## src/rtl/axis_image_vip_config.svh

```systemverilog
// Build-wide defaults for the AXI-Stream image VIP blocks (source and sink beat widths).
`ifndef AXIS_IMAGE_VIP_CONFIG_SVH
`define AXIS_IMAGE_VIP_CONFIG_SVH

`define SOURCE_BYTES 1
`define SINK_BYTES   4

`endif

```

## src/rtl/axis_image_vip_pkg.sv

```systemverilog
// Shared helpers for the AXI-Stream image VIP: width ratio and lane-counter sizing.
package axis_image_vip_pkg;

  function automatic int calc_ratio(input int in_bytes, input int out_bytes);
    if (in_bytes <= 0) return 1;
    return out_bytes / in_bytes;
  endfunction

  // A counter for one lane still needs a single bit so the port widths stay legal.
  function automatic int lane_width(input int ratio);
    if (ratio <= 2) return 1;
    return $clog2(ratio);
  endfunction

endpackage

```

## src/rtl/axis_width_upsizer.sv

```systemverilog
// Packs RATIO narrow AXI-Stream beats into one wide beat, little-endian, early-closing on last.
// Optional byte-keep output is enabled with `define AXIS_UPSIZER_KEEP_EN.
`include "axis_image_vip_config.svh"

module axis_width_upsizer
  import axis_image_vip_pkg::*;
#(
  parameter int INPUT_BYTES  = `SOURCE_BYTES,
  parameter int OUTPUT_BYTES = `SINK_BYTES,
  localparam int INPUT_BITS  = INPUT_BYTES * 8,
  localparam int OUTPUT_BITS = OUTPUT_BYTES * 8,
  localparam int RATIO       = calc_ratio(INPUT_BYTES, OUTPUT_BYTES)
) (
  input  logic                   clk_i,
  input  logic                   rstn_i,
  input  logic [INPUT_BITS-1:0]  axis_s_data_i,
  input  logic                   axis_s_valid_i,
  output logic                   axis_s_ready_o,
  input  logic                   axis_s_last_i,
  input  logic                   axis_s_user_i,
  output logic [OUTPUT_BITS-1:0] axis_m_data_o,
  output logic                   axis_m_valid_o,
  input  logic                   axis_m_ready_i,
  output logic                   axis_m_last_o,
  output logic                   axis_m_user_o
`ifdef AXIS_UPSIZER_KEEP_EN
  ,
  output logic [OUTPUT_BYTES-1:0] axis_m_keep_o
`endif
);

  localparam int LANE_W = lane_width(RATIO);
  localparam logic [LANE_W-1:0] LAST_LANE = LANE_W'(RATIO - 1);

  if ((OUTPUT_BYTES < INPUT_BYTES) || ((OUTPUT_BYTES % INPUT_BYTES) != 0)) begin : g_bad_ratio
    $error("axis_width_upsizer: OUTPUT_BYTES must be an integer multiple of INPUT_BYTES");
  end

  logic [LANE_W-1:0]      lane_q;
  logic [OUTPUT_BITS-1:0] pack_q;
  logic                   user_q;
  logic [OUTPUT_BITS-1:0] word_c;
  logic                   word_user;
  logic                   out_free;
  logic                   s_accept;
  logic                   completing;

  assign out_free       = !axis_m_valid_o || axis_m_ready_i;
  assign completing     = (lane_q == LAST_LANE) || axis_s_last_i;
  assign axis_s_ready_o = out_free || ((lane_q != LAST_LANE) && !axis_s_last_i);
  assign s_accept       = axis_s_valid_i && axis_s_ready_o;
  assign word_user      = (lane_q == '0) ? axis_s_user_i : user_q;

  // The pack register is cleared whenever a word leaves, so unfilled upper lanes read as zero.
  always_comb begin
    word_c = pack_q;
    word_c[int'(lane_q)*INPUT_BITS +: INPUT_BITS] = axis_s_data_i;
  end

`ifdef AXIS_UPSIZER_KEEP_EN
  logic [OUTPUT_BYTES-1:0] keep_c;

  always_comb begin
    keep_c = '0;
    for (int b = 0; b < OUTPUT_BYTES; b++) begin
      keep_c[b] = ((b / INPUT_BYTES) <= int'(lane_q));
    end
  end
`endif

  always_ff @(posedge clk_i) begin
    if (!rstn_i) begin
      lane_q         <= '0;
      pack_q         <= '0;
      user_q         <= 1'b0;
      axis_m_data_o  <= '0;
      axis_m_valid_o <= 1'b0;
      axis_m_last_o  <= 1'b0;
      axis_m_user_o  <= 1'b0;
`ifdef AXIS_UPSIZER_KEEP_EN
      axis_m_keep_o  <= '0;
`endif
    end else begin
      if (axis_m_valid_o && axis_m_ready_i) begin
        axis_m_valid_o <= 1'b0;
      end
      // A completing beat can only be accepted while the output slot is free.
      if (s_accept) begin
        if (completing) begin
          axis_m_data_o  <= word_c;
          axis_m_valid_o <= 1'b1;
          axis_m_last_o  <= axis_s_last_i;
          axis_m_user_o  <= word_user;
`ifdef AXIS_UPSIZER_KEEP_EN
          axis_m_keep_o  <= keep_c;
`endif
          lane_q         <= '0;
          pack_q         <= '0;
        end else begin
          pack_q <= word_c;
          lane_q <= lane_q + 1'b1;
          if (lane_q == '0) begin
            user_q <= axis_s_user_i;
          end
        end
      end
    end
  end

endmodule

```

## config.mk

```make
export PLATFORM = asap7
export DESIGN_NAME = axis_width_upsizer
export DESIGN_NICKNAME = d
export VERILOG_FILES = /design/src/rtl/axis_image_vip_pkg.sv /design/src/rtl/axis_width_upsizer.sv
export VERILOG_INCLUDE_DIRS = /design/src /design/src/rtl
export SDC_FILE = /design/constraint.sdc
export NUM_CORES = 1
export LEC_CHECK = 0
export BUFFER_PORTS_ARGS = -buffer_cell BUFx2_ASAP7_75t_R
export CAP_MARGIN = 15
export CORE_MARGIN = 1
export CORE_UTILIZATION = 30
export CORNER = TC
export CTS_CLUSTER_DIAMETER = 15
export CTS_CLUSTER_SIZE = 12
export DETAILED_ROUTE_END_ITERATION = 16
export PLACE_DENSITY_LB_ADDON = 0.2
export SYNTH_ARGS = -nofsm -noshare
export SYNTH_HDL_FRONTEND = slang
export SYNTH_SLANG_ARGS = --single-unit
```

## constraint.sdc

```tcl
# times in ps, capacitances in fF
create_clock -name clk_i -period 240 [get_ports clk_i]
set_clock_uncertainty 20 [all_clocks]
set_input_delay 12 -clock clk_i [delete_from_list [all_inputs] [get_ports clk_i]]
set_output_delay 12 -clock clk_i [all_outputs]
set_load 1 [all_outputs]
```

## After elaboration in Yosys (flattened, before gate mapping)

Cells that the tools add are included.

| storage, ports and cells | value |
|---|---|
| register bits | 70 |
| input bits | 14 |
| output and inout port bits | 36 |
| logic and storage cells | 32 |

| operators by class | value |
|---|---|
| $add $sub $neg | 2 |
| equal/unequal tests | 2 |
| shifts and indexed selects | 2 |
| muxes and demuxes | 7 |
| bitwise gates (word level) | 1 |
| reductions and logical operators | 11 |

Operators with widths:

| operator | number |
|---|---|
| negator 5 -> 33 bit | 1 |
| variable shift 8 x 33 -> 32 bit, first input constant | 1 |
| variable part select 8 x 33 -> 32 bit | 1 |
| bitwise mux 32 bit | 1 |
| two-way mux 32 bit | 1 |
| two-way mux 1 bit | 4 |
| AND reduction 2 bit | 2 |
| logical AND 1 bit | 3 |
| logical OR 1 bit | 3 |
| adder 2 x 1 -> 2 bit, second input constant | 1 |
| == test 2 bit, second input constant | 1 |
| zero test 1 bit | 2 |
| zero test 2 bit | 1 |
| two-way mux 2 bit | 1 |
| inequality test 2 bit, second input constant | 1 |
| NOT 1 bit | 1 |

## Logic depth before layout (Yosys ltp)

Gate-level depths: netlist of run 1.

| logic depth | value |
|---|---|
| depth after elaboration | 5 |
| gate-level depth with buffers | 6 |

## Worst setup path before layout of run 1

No wires, ideal clock.

| timing path | value |
|---|---|
| path kind | register -> register |
| start | register lane_q[1] |
| end | register axis_m_data_o[10] |
| arrival time | 217.7 ps |
| required time | 199.9 ps |
| path slack | -17.9 ps |
| cell stages (with the launch flop) | 6 |
| buffers on the path | 2 |
| clock period less this slack | 257.9 ps |
| cells stage by stage | DFFHQNx1 > BUFx2 > BUFx2 > NAND2x1 > AO21x1 > OA211x2 |

| on the way | value |
|---|---|
| cells in the longest elaborated chain, start to end | 5 |
| elaborated cells between the ends (all ways) | 11 |
| classes of those cells | add/sub (1); eq/ne (2); shift (2); mux (1); reduce/logical (5) |

Ends and longest elaborated chain:

| what | line | text |
|---|---|---|
| start, declared | axis_width_upsizer.sv:39 | `logic [LANE_W-1:0] lane_q;` |
| start signal, assigned | axis_width_upsizer.sv:101 | `lane_q <= lane_q + 1'b1;` |
| branches (longest 5 deep; another with negator 5 -> 33 bit) | n/a |  |
| end signal, assigned | axis_width_upsizer.sv:90 | `axis_m_data_o <= word_c;` |
| end, declared | axis_width_upsizer.sv:21 | `output logic [OUTPUT_BITS-1:0] axis_m_data_o,` |

Parallel ways; which one is timed is not known.
A chain may end at the register's enable or synchronous reset.

## Worst setup path after layout of run 1

| timing path | value |
|---|---|
| start | register lane_q[1] |
| end | register pack_q[19] |

| on the way | value |
|---|---|
| cells in the longest elaborated chain, start to end | 4 |
| elaborated cells between the ends (all ways) | 11 |
| classes of those cells | add/sub (1); eq/ne (2); shift (2); mux (2); reduce/logical (4) |

Ends and longest elaborated chain:

| what | line | text |
|---|---|---|
| negator 5 -> 33 bit or inequality test 2 bit (tied branches) | axis_width_upsizer.sv:57, axis_width_upsizer.sv:50 |  |
| variable part select 8 x 33 -> 32 bit (tied with other cells) | axis_width_upsizer.sv:57 | `word_c[int'(lane_q)*INPUT_BITS +: INPUT_BITS] = axis_s_data_i;` |
| bitwise mux 32 bit or logical OR 1 bit (tied branches) | axis_width_upsizer.sv:57, axis_width_upsizer.sv:50 |  |
| two-way mux 32 bit or logical AND 1 bit (tied branches) | axis_width_upsizer.sv:89, axis_width_upsizer.sv:51 |  |
| end signal, assigned | axis_width_upsizer.sv:100 | `pack_q <= word_c;` |
| end, declared | axis_width_upsizer.sv:40 | `logic [OUTPUT_BITS-1:0] pack_q;` |

Several ways; a longest one is shown, not always the timed one.

==> metrics.txt, run 1 <==
outcome=finished, violations left; violations in the final reports=negative setup slack; worst rel slew slack=around four fifths; total routing usage reported by global routing=~6.5%; die span in y=about 14 um; I/O Pins=50; cell row count=44; unrepaired setup endpoints after global routing=true; CTS Root Cell=BUFx4_ASAP7_75t_R; number of global-route vias before repair=around 3,300; wire length per cell after detailed routing=about 1.9 um; startpoint kind of the worst setup timing path=register; TritonRoute pass-1 iters=3; final RePlAce weighted congestion=0.521; Arr. time, crit path=approximately 280 ps; endpoint type of the worst setup path=register; sequential-to-total area share from yosys stat=46.0%; number of clock sinks=70; cell with the largest stage delay on the worst path=DFFHQNx1_ASAP7_75t_R; pre-CTS worst setup slack=-10.3 ps; core region area=144 sq um; starting utilization of the core area=30.9%; count of H-tree levels built during CTS=3; count of max-cap constraint violations=0; antenna-violating nets left=0; fraction of synthesized cell area taken by the top area cell type=a little under half; Pwr per Cell Area=roughly 13,000 nW/um^2; share of layout cells above drive strength 1=43.1%; number of instances in the synthesized netlist=353; wire length of the first global-routing pass=1.60 mm; worst-margin pin slew=around 65 ps; pin count of the biggest net entering global routing=27; largest cells by area after synthesis=DFFHQNx1_ASAP7_75t_R (46%), OA211x2_ASAP7_75t_R (9.2%), AO32x1_ASAP7_75t_R (6.6%); clock tree from TritonCTS=built; fin crit share=103%; worst hold margin=2.60 ps; IO buf count=49; total half-perimeter wirelength after legalization and detailed placement=650 um; Routed M3 length=around 500 um; Worst-Skew Late Latency=roughly 60 ps; list of cells traversed by the critical path=INVx1 -> AND5x1 -> AO32x1; number of slew-limit violations in the final report=0; wl on M2=between 400 and 500 um; buffer levels on the longest clock path=2; DR iter-0 viols=101; highest clock rate=4050 MHz; class of the most critical hold timing path=in -> reg; x dimension of the die=14.2 um; total DRC errors in the routed layout=0; number of diodes added for antenna fixing=0; vias after detailed routing=between 3,000 and 4,000; Layout Area Growth over Synthesis=29.5%; final routed wirelength across all metal layers=1.02 mm; Bufs and invs on worst path=1; Tmin final=approximately 250 ps; delay of the slowest cell on the worst path=69 ps; crit-path leading delay family=flip-flops; post-synthesis cell area=44.4 sq um; worst voltage drop across the vdd grid=2.36 mV; die footprint=between 200 and 250 sq um; total number of nets in the final design=467; synthesis-stage register bit count=70; remaining global-route overflow=0; leakage component of the power=54.8 nW; M4 layer wire length in the routed design=62 um; most area-hungry cell type in the Yosys netlist=DFFHQNx1_ASAP7_75t_R; highest net fanout along the worst path=8; Setup violations, final=41; Critical Path RT=269 ps; Cell variety after synth=22; number of hold violations in the final report=0; net count after synthesis=~370; Inserted Clock Buffers=9; critical path class=reg -> reg; Syn. warnings=1; clock transition at the register clock pins on the worst setup and hold paths after CTS=a little over 20 ps; syn avg cell area=0.126 sq um; per-cell via count in the routed design=6.46; Worst Setup Slack, final=-6.77 ps
## metrics by stage
step | power (W) | utilization (%) | setup TNS, ps | cell area (sq um) | cells
after global routing | 0.000746 | 40.0 | -502 | 57.5 | 545
after global placement | 0.000487 | 35.9 | -242 | 51.6 | 492
final | 0.000725 | 40.0 | -166 | 57.5 | 545
after CTS | 0.000725 | 39.5 | -132 | 56.7 | 543
after floorplan | 0.000452 | - | -645 | 44.5 | 353
after detailed placement | 0.000487 | 35.9 | -336 | 51.6 | 492
## Yosys cell counts (all sizes together)
| library cell | instances |
|---|---|
| AO32 | 25 |
| AO21 | 17 |
| AND5 | 1 |
| OR3 | 16 |
| AOI21 | 2 |
| XNOR2 | 1 |
| AND3 | 31 |
| NAND2 | 23 |
| INV | 64 |
| AND2 | 9 |
| OAI21 | 2 |
| OA211 | 35 |
| BUF | 24 |
| DFFHQN | 70 |
| NOR2 | 26 |
| OA21 | 7 |
## registers in the layout (all words and copies together) (netlist names)
name and count:
axis_m_data_o 32, pack_q 32, lane_q 2, axis_m_last_o 1, axis_m_user_o 1, axis_m_valid_o 1, user_q 1
## final cells by class
cell class / count / area (sq um)
flip-flops and latches: 70 / 20.4
inverters: 64 / 2.84
repair buffers: 113 / 10.1
multi-input cells: 195 / 20.0
clock buffers: 15 / 1.62
fillers: 762 / 86.2
well taps: 88 / 2.57
## report_power, final
part / internal (W) / total (W) / leakage, nW / switching [W]
logic: 0.0000648 / 0.000122 / 37.3 / 0.0000576
clock network: 0.000118 / 0.000232 / 1.96 / 0.000114
registers: 0.000362 / 0.000371 / 15.5 / 0.00000823
## cell families after synthesis
family | Yosys count | share of synthesized area, %
AOI/OAI and AO/OA | 88 | 21.8
xor gates and xnor gates | 1 | 0.361
buffers and inverters | 88 | 10.7
DFF | 70 | 46.0
and+or+nand+nor | 106 | 21.2
## layer usage
layer	GRT usage, %	share of wire, %
M7	0	0
M6	0	0
M2	14.7	40
M3	12.7	49
M5	3.05	4.4
M4	1.45	6.1
## layout by cell type (no fill, tap or decap)
cell	netlist	routed
BUFx2_ASAP7_75t_R	18	85
NAND2x2_ASAP7_75t_R	1	11
NAND2x1_ASAP7_75t_R	22	12
BUFx3_ASAP7_75t_R	4	15
INVx3_ASAP7_75t_R	0	1
AO32x1_ASAP7_75t_R	25	25
INVx1_ASAP7_75t_R	63	62
AND3x1_ASAP7_75t_R	31	29
AOI21x1_ASAP7_75t_R	2	2
OR3x1_ASAP7_75t_R	16	16
DFFHQNx1_ASAP7_75t_R	70	70
BUFx4f_ASAP7_75t_R	1	1
BUFx6f_ASAP7_75t_R	1	11
BUFx10_ASAP7_75t_R	0	2
XNOR2x2_ASAP7_75t_R	1	1
INVx2_ASAP7_75t_R	1	1
AND5x1_ASAP7_75t_R	1	1
AND2x2_ASAP7_75t_R	9	8
OAI21x1_ASAP7_75t_R	2	2
AO21x1_ASAP7_75t_R	17	17
OA211x2_ASAP7_75t_R	35	35
BUFx12f_ASAP7_75t_R	0	4
NOR2x2_ASAP7_75t_R	1	2
NOR2x1_ASAP7_75t_R	25	24
AND2x4_ASAP7_75t_R	0	1
BUFx4_ASAP7_75t_R	0	10
AND3x2_ASAP7_75t_R	0	2
OA21x2_ASAP7_75t_R	7	7
## tightest hold or removal path, delay by kind of cell
family                 cells  cell delay [ps]
AOI/OAI and AO/OA          1               21
buffers and inverters      3               65
## path summary, 6_finish.rpt
kind         slack (ps)                    start  depth (start not counted)                 endpoint
max                  -7   lane_q[1]$_SDFFE_PN0P_                          3  pack_q[19]$_SDFFE_PN0P_
min                   3                   rstn_i                          4   lane_q[0]$_SDFFE_PN0P_
max reg2reg          -7   lane_q[1]$_SDFFE_PN0P_                          3  pack_q[19]$_SDFFE_PN0P_
min reg2reg          37  pack_q[29]$_SDFFE_PN0P_                          1  pack_q[29]$_SDFFE_PN0P_
## what timing repair did
action	in CTS	in global routing
hold buffers	31	1
endpoints found under the setup margin	55	66
gates cloned	2	1
resized for setup	17	11
pin swaps	4	3
setup buffers	4	0
endpoints found under the hold margin	31	1
No activity file was read; power rests on OpenSTA's default activity.
==> inputs of run 2 (changes only) <==
Settings changed: CTS_CLUSTER_SIZE 12 to not set, TNS_END_PERCENT set to 20.
==> metrics.txt, run 2 (same netlist as run 1, synthesis figures left out) <==
final routed wirelength across all metal layers=1.07 mm (was 1.02 mm); total routing usage reported by global routing=6.69% (was 6.53%); Tmin final=252 ps (was 247 ps); depth of the worst register-to-register path=6 (was 3); Comb power frac=15.7% (was 16.9%); buffer levels on the longest clock path=2 (unchanged); I/O Pins=50 (unchanged); highest net fanout along the worst path=17 (was 8); endpoint type of the worst setup path=register (unchanged); number of hold violations in the final report=0 (unchanged); total half-perimeter wirelength after legalization and detailed placement=646 um (was 650 um); Pwr per Cell Area=13,300 nW/um^2 (was 12,600 nW/um^2); switching power share of the total=24.6% (was 24.8%); worst voltage drop across the vdd grid=2.96 mV (was 2.36 mV); highest clock rate=3970 MHz (was 4050 MHz); pin count of the biggest net entering global routing=23 (was 27); leakage component of the power=54.5 nW (was 54.8 nW); filler-free cell count of the finished design=541 (was 545); total DRC errors in the routed layout=0 (unchanged); flop2flop setup slack=-12 ps (was -7 ps); total number of nets in the final design=462 (was 467); total placed cells including tap cells=485 (was 492); Setup violations, final=43 (was 41); violations in the final reports=negative setup slack (unchanged); cell row count=44 (unchanged); most frequent standard cell in the layout excluding fill and tap cells=BUFx2_ASAP7_75t_R (unchanged); starting utilization of the core area=30.9% (unchanged); count of H-tree levels built during CTS=3 (unchanged); Worst-Skew Late Latency=63 ps (was 61 ps); CTS Root Cell=BUFx4_ASAP7_75t_R (unchanged); number of global-route vias before repair=3,267 (was 3,274); DR iter-0 viols=71 (was 101); list of cells traversed by the critical path=NOR2x2 -> OAI21x1 -> BUFx6f -> BUFx3 -> INVx5 -> OA211x2 (was INVx1 -> AND5x1 -> AO32x1); worst hold margin=0.947 ps (was 2.60 ps); TritonRoute pass-1 iters=4 (was 3); clock transition at the register clock pins on the worst setup and hold paths after CTS=24 ps (was 20 ps); die span in y=14.2 um (unchanged); largest registers=axis_m_data_o: 32 flops, pack_q: 32 flops, lane_q: 2 flops (unchanged); number of diodes added for antenna fixing=0 (unchanged); Critical Path RT=277 ps (was 269 ps); net switching power=0.000188 W (was 0.000180 W); Total Power Consumption=0.000762 W (was 0.000725 W); part of the power in the clock network=35.8% (was 32.0%); pre-CTS worst setup slack=-16.1 ps (was -10.3 ps); core region area=144 sq um (unchanged); Inserted Clock Buffers=9 (unchanged); fill cell total of the finished layout=769 (was 762); Worst Setup Slack, final=-12.2 ps (was -6.77 ps); wire length per cell after detailed routing=1.97 um (was 1.87 um); antenna-violating nets left=0 (unchanged); Arr. time, crit path=290 ps (was 276 ps); number of clock sinks=70 (unchanged); worst-margin pin slew=54.4 ps (was 64.7 ps); Int Pwr=0.000574 W (was 0.000545 W); x dimension of the die=14.2 um (unchanged); vias after detailed routing=3,490 (was 3,519); worst rel slew slack=83.0% (was 79.8%); number of cells on the worst hold path=4 (unchanged); die footprint=201 sq um (unchanged); commonest cells after routing, fill and taps aside=BUFx2_ASAP7_75t_R (81), DFFHQNx1_ASAP7_75t_R (70), INVx1_ASAP7_75t_R (62), OA211x2_ASAP7_75t_R (35), AND3x1_ASAP7_75t_R (29) (was BUFx2_ASAP7_75t_R (85), DFFHQNx1_ASAP7_75t_R (70), INVx1_ASAP7_75t_R (62), OA211x2_ASAP7_75t_R (35), AND3x1_ASAP7_75t_R (29)); remaining global-route overflow=0 (unchanged); IO buf count=49 (unchanged); startpoint kind of the worst setup timing path=register (unchanged); count of max-cap constraint violations=0 (unchanged); capture endpoint of the worst hold path=pack_q[3]$_SDFFE_PN0P_ (was lane_q[0]$_SDFFE_PN0P_); share of layout cells above drive strength 1=41.5% (was 43.1%); class of the most critical hold timing path=in -> reg (unchanged); critical path class=reg -> reg (unchanged); wire length of the first global-routing pass=1.63 mm (was 1.60 mm); Fin Setup TNS=-216 ps (was -166 ps); launching point of the worst reg2reg path=lane_q[0]$_SDFFE_PN0P_ (was lane_q[1]$_SDFFE_PN0P_); area taken by multi-input logic gates=19.9 sq um (was 20.0 sq um); worst r2r dst=axis_m_data_o[29]$_SDFFE_PN0P_ (was pack_q[19]$_SDFFE_PN0P_); per-cell via count in the routed design=6.45 (was 6.46); outcome=finished, violations left (unchanged); cell with the largest stage delay on the worst path=DFFHQNx1_ASAP7_75t_R (unchanged); sequential share of power=48.5% (was 51.1%); fin crit share=105% (was 103%); delay of the slowest cell on the worst path=74 ps (was 69 ps); final RePlAce weighted congestion=0.523 (was 0.521); hold wc startpoint=axis_s_data_i[3] (was rstn_i); Layout Area Growth over Synthesis=29.1% (was 29.5%); number of slew-limit violations in the final report=0 (unchanged); clock tree from TritonCTS=built (unchanged); unrepaired setup endpoints after global routing=true (unchanged); register area=20.4 sq um (unchanged)
## run 2: layer usage
layer	wire length, um	track usage [%]
M7	0	0
M6	0	0
M5	37	2.75
M4	71	1.49
M3	515	12.9
M2	443	15.6
## run 2: per-stage QoR
step / instance area [sq um] / util (%)
2_1_floorplan: 44.5 / -
4_1_cts: 56.8 / 39.5
3_3_place_gp: 50.6 / 35.2
6_report: 57.3 / 39.9
5_1_grt: 57.3 / 39.9
3_5_place_dp: 50.6 / 35.2
## run 2: how the worst max path moves through the flow
stage | startpoint | endpoint | slack (ps) | cells after the start
CTS | lane_q[0]$_SDFFE_PN0P_ | axis_m_data_o[29]$_SDFFE_PN0P_ | -7 | 6
detailed placement | lane_q[1]$_SDFFE_PN0P_ | pack_q[3]$_SDFFE_PN0P_ | -16 | 5
global route | lane_q[0]$_SDFFE_PN0P_ | axis_m_data_o[5]$_SDFFE_PN0P_ | -16 | 6
floorplan | lane_q[1]$_SDFFE_PN0P_ | axis_m_data_o[3]$_SDFFE_PN0P_ | -17 | 5
finish | lane_q[0]$_SDFFE_PN0P_ | axis_m_data_o[29]$_SDFFE_PN0P_ | -12 | 6
global placement | lane_q[1]$_SDFFE_PN0P_ | pack_q[2]$_SDFFE_PN0P_ | -15 | 5
## run 2: power groups by stage
stage | Sequential (W) | Combinational, W | Clock (W)
CTS | 0.000370 | 0.000118 | 0.000277
floorplan | 0.000383 | 0.0000691 | 0
global placement | 0.000384 | 0.0000989 | 0
finish | 0.000370 | 0.000120 | 0.000273
detailed placement | 0.000384 | 0.0000989 | 0
global route | 0.000370 | 0.000126 | 0.000285
## run 2: critical path: cells and delay by family (launching register included)
family,cells,cell delay [ps]
buffers and inverters,3,65
AOI/OAI and AO/OA,2,56
and+or+nand+nor,1,26
DFF,1,74
## run 2: repair_timing
action,CTS,global route
gates cloned,2,2
hold endpoints to repair,30,0
setup endpoints to repair,59,69
hold buffers,31,0
resized for setup,22,9
setup buffers,4,1
pin swaps,4,9
## run 2: layout make-up
cell class / instances / area share [%]
Clock buffer: 15 / 3.38
Clock inverter: 1 / 0.127
Inverter: 64 / 5.01
Multi-Input combinational cell: 195 / 34.7
Sequential cell: 70 / 35.6
Tap cell: 88 / 4.48
Timing Repair Buffer: 108 / 16.7
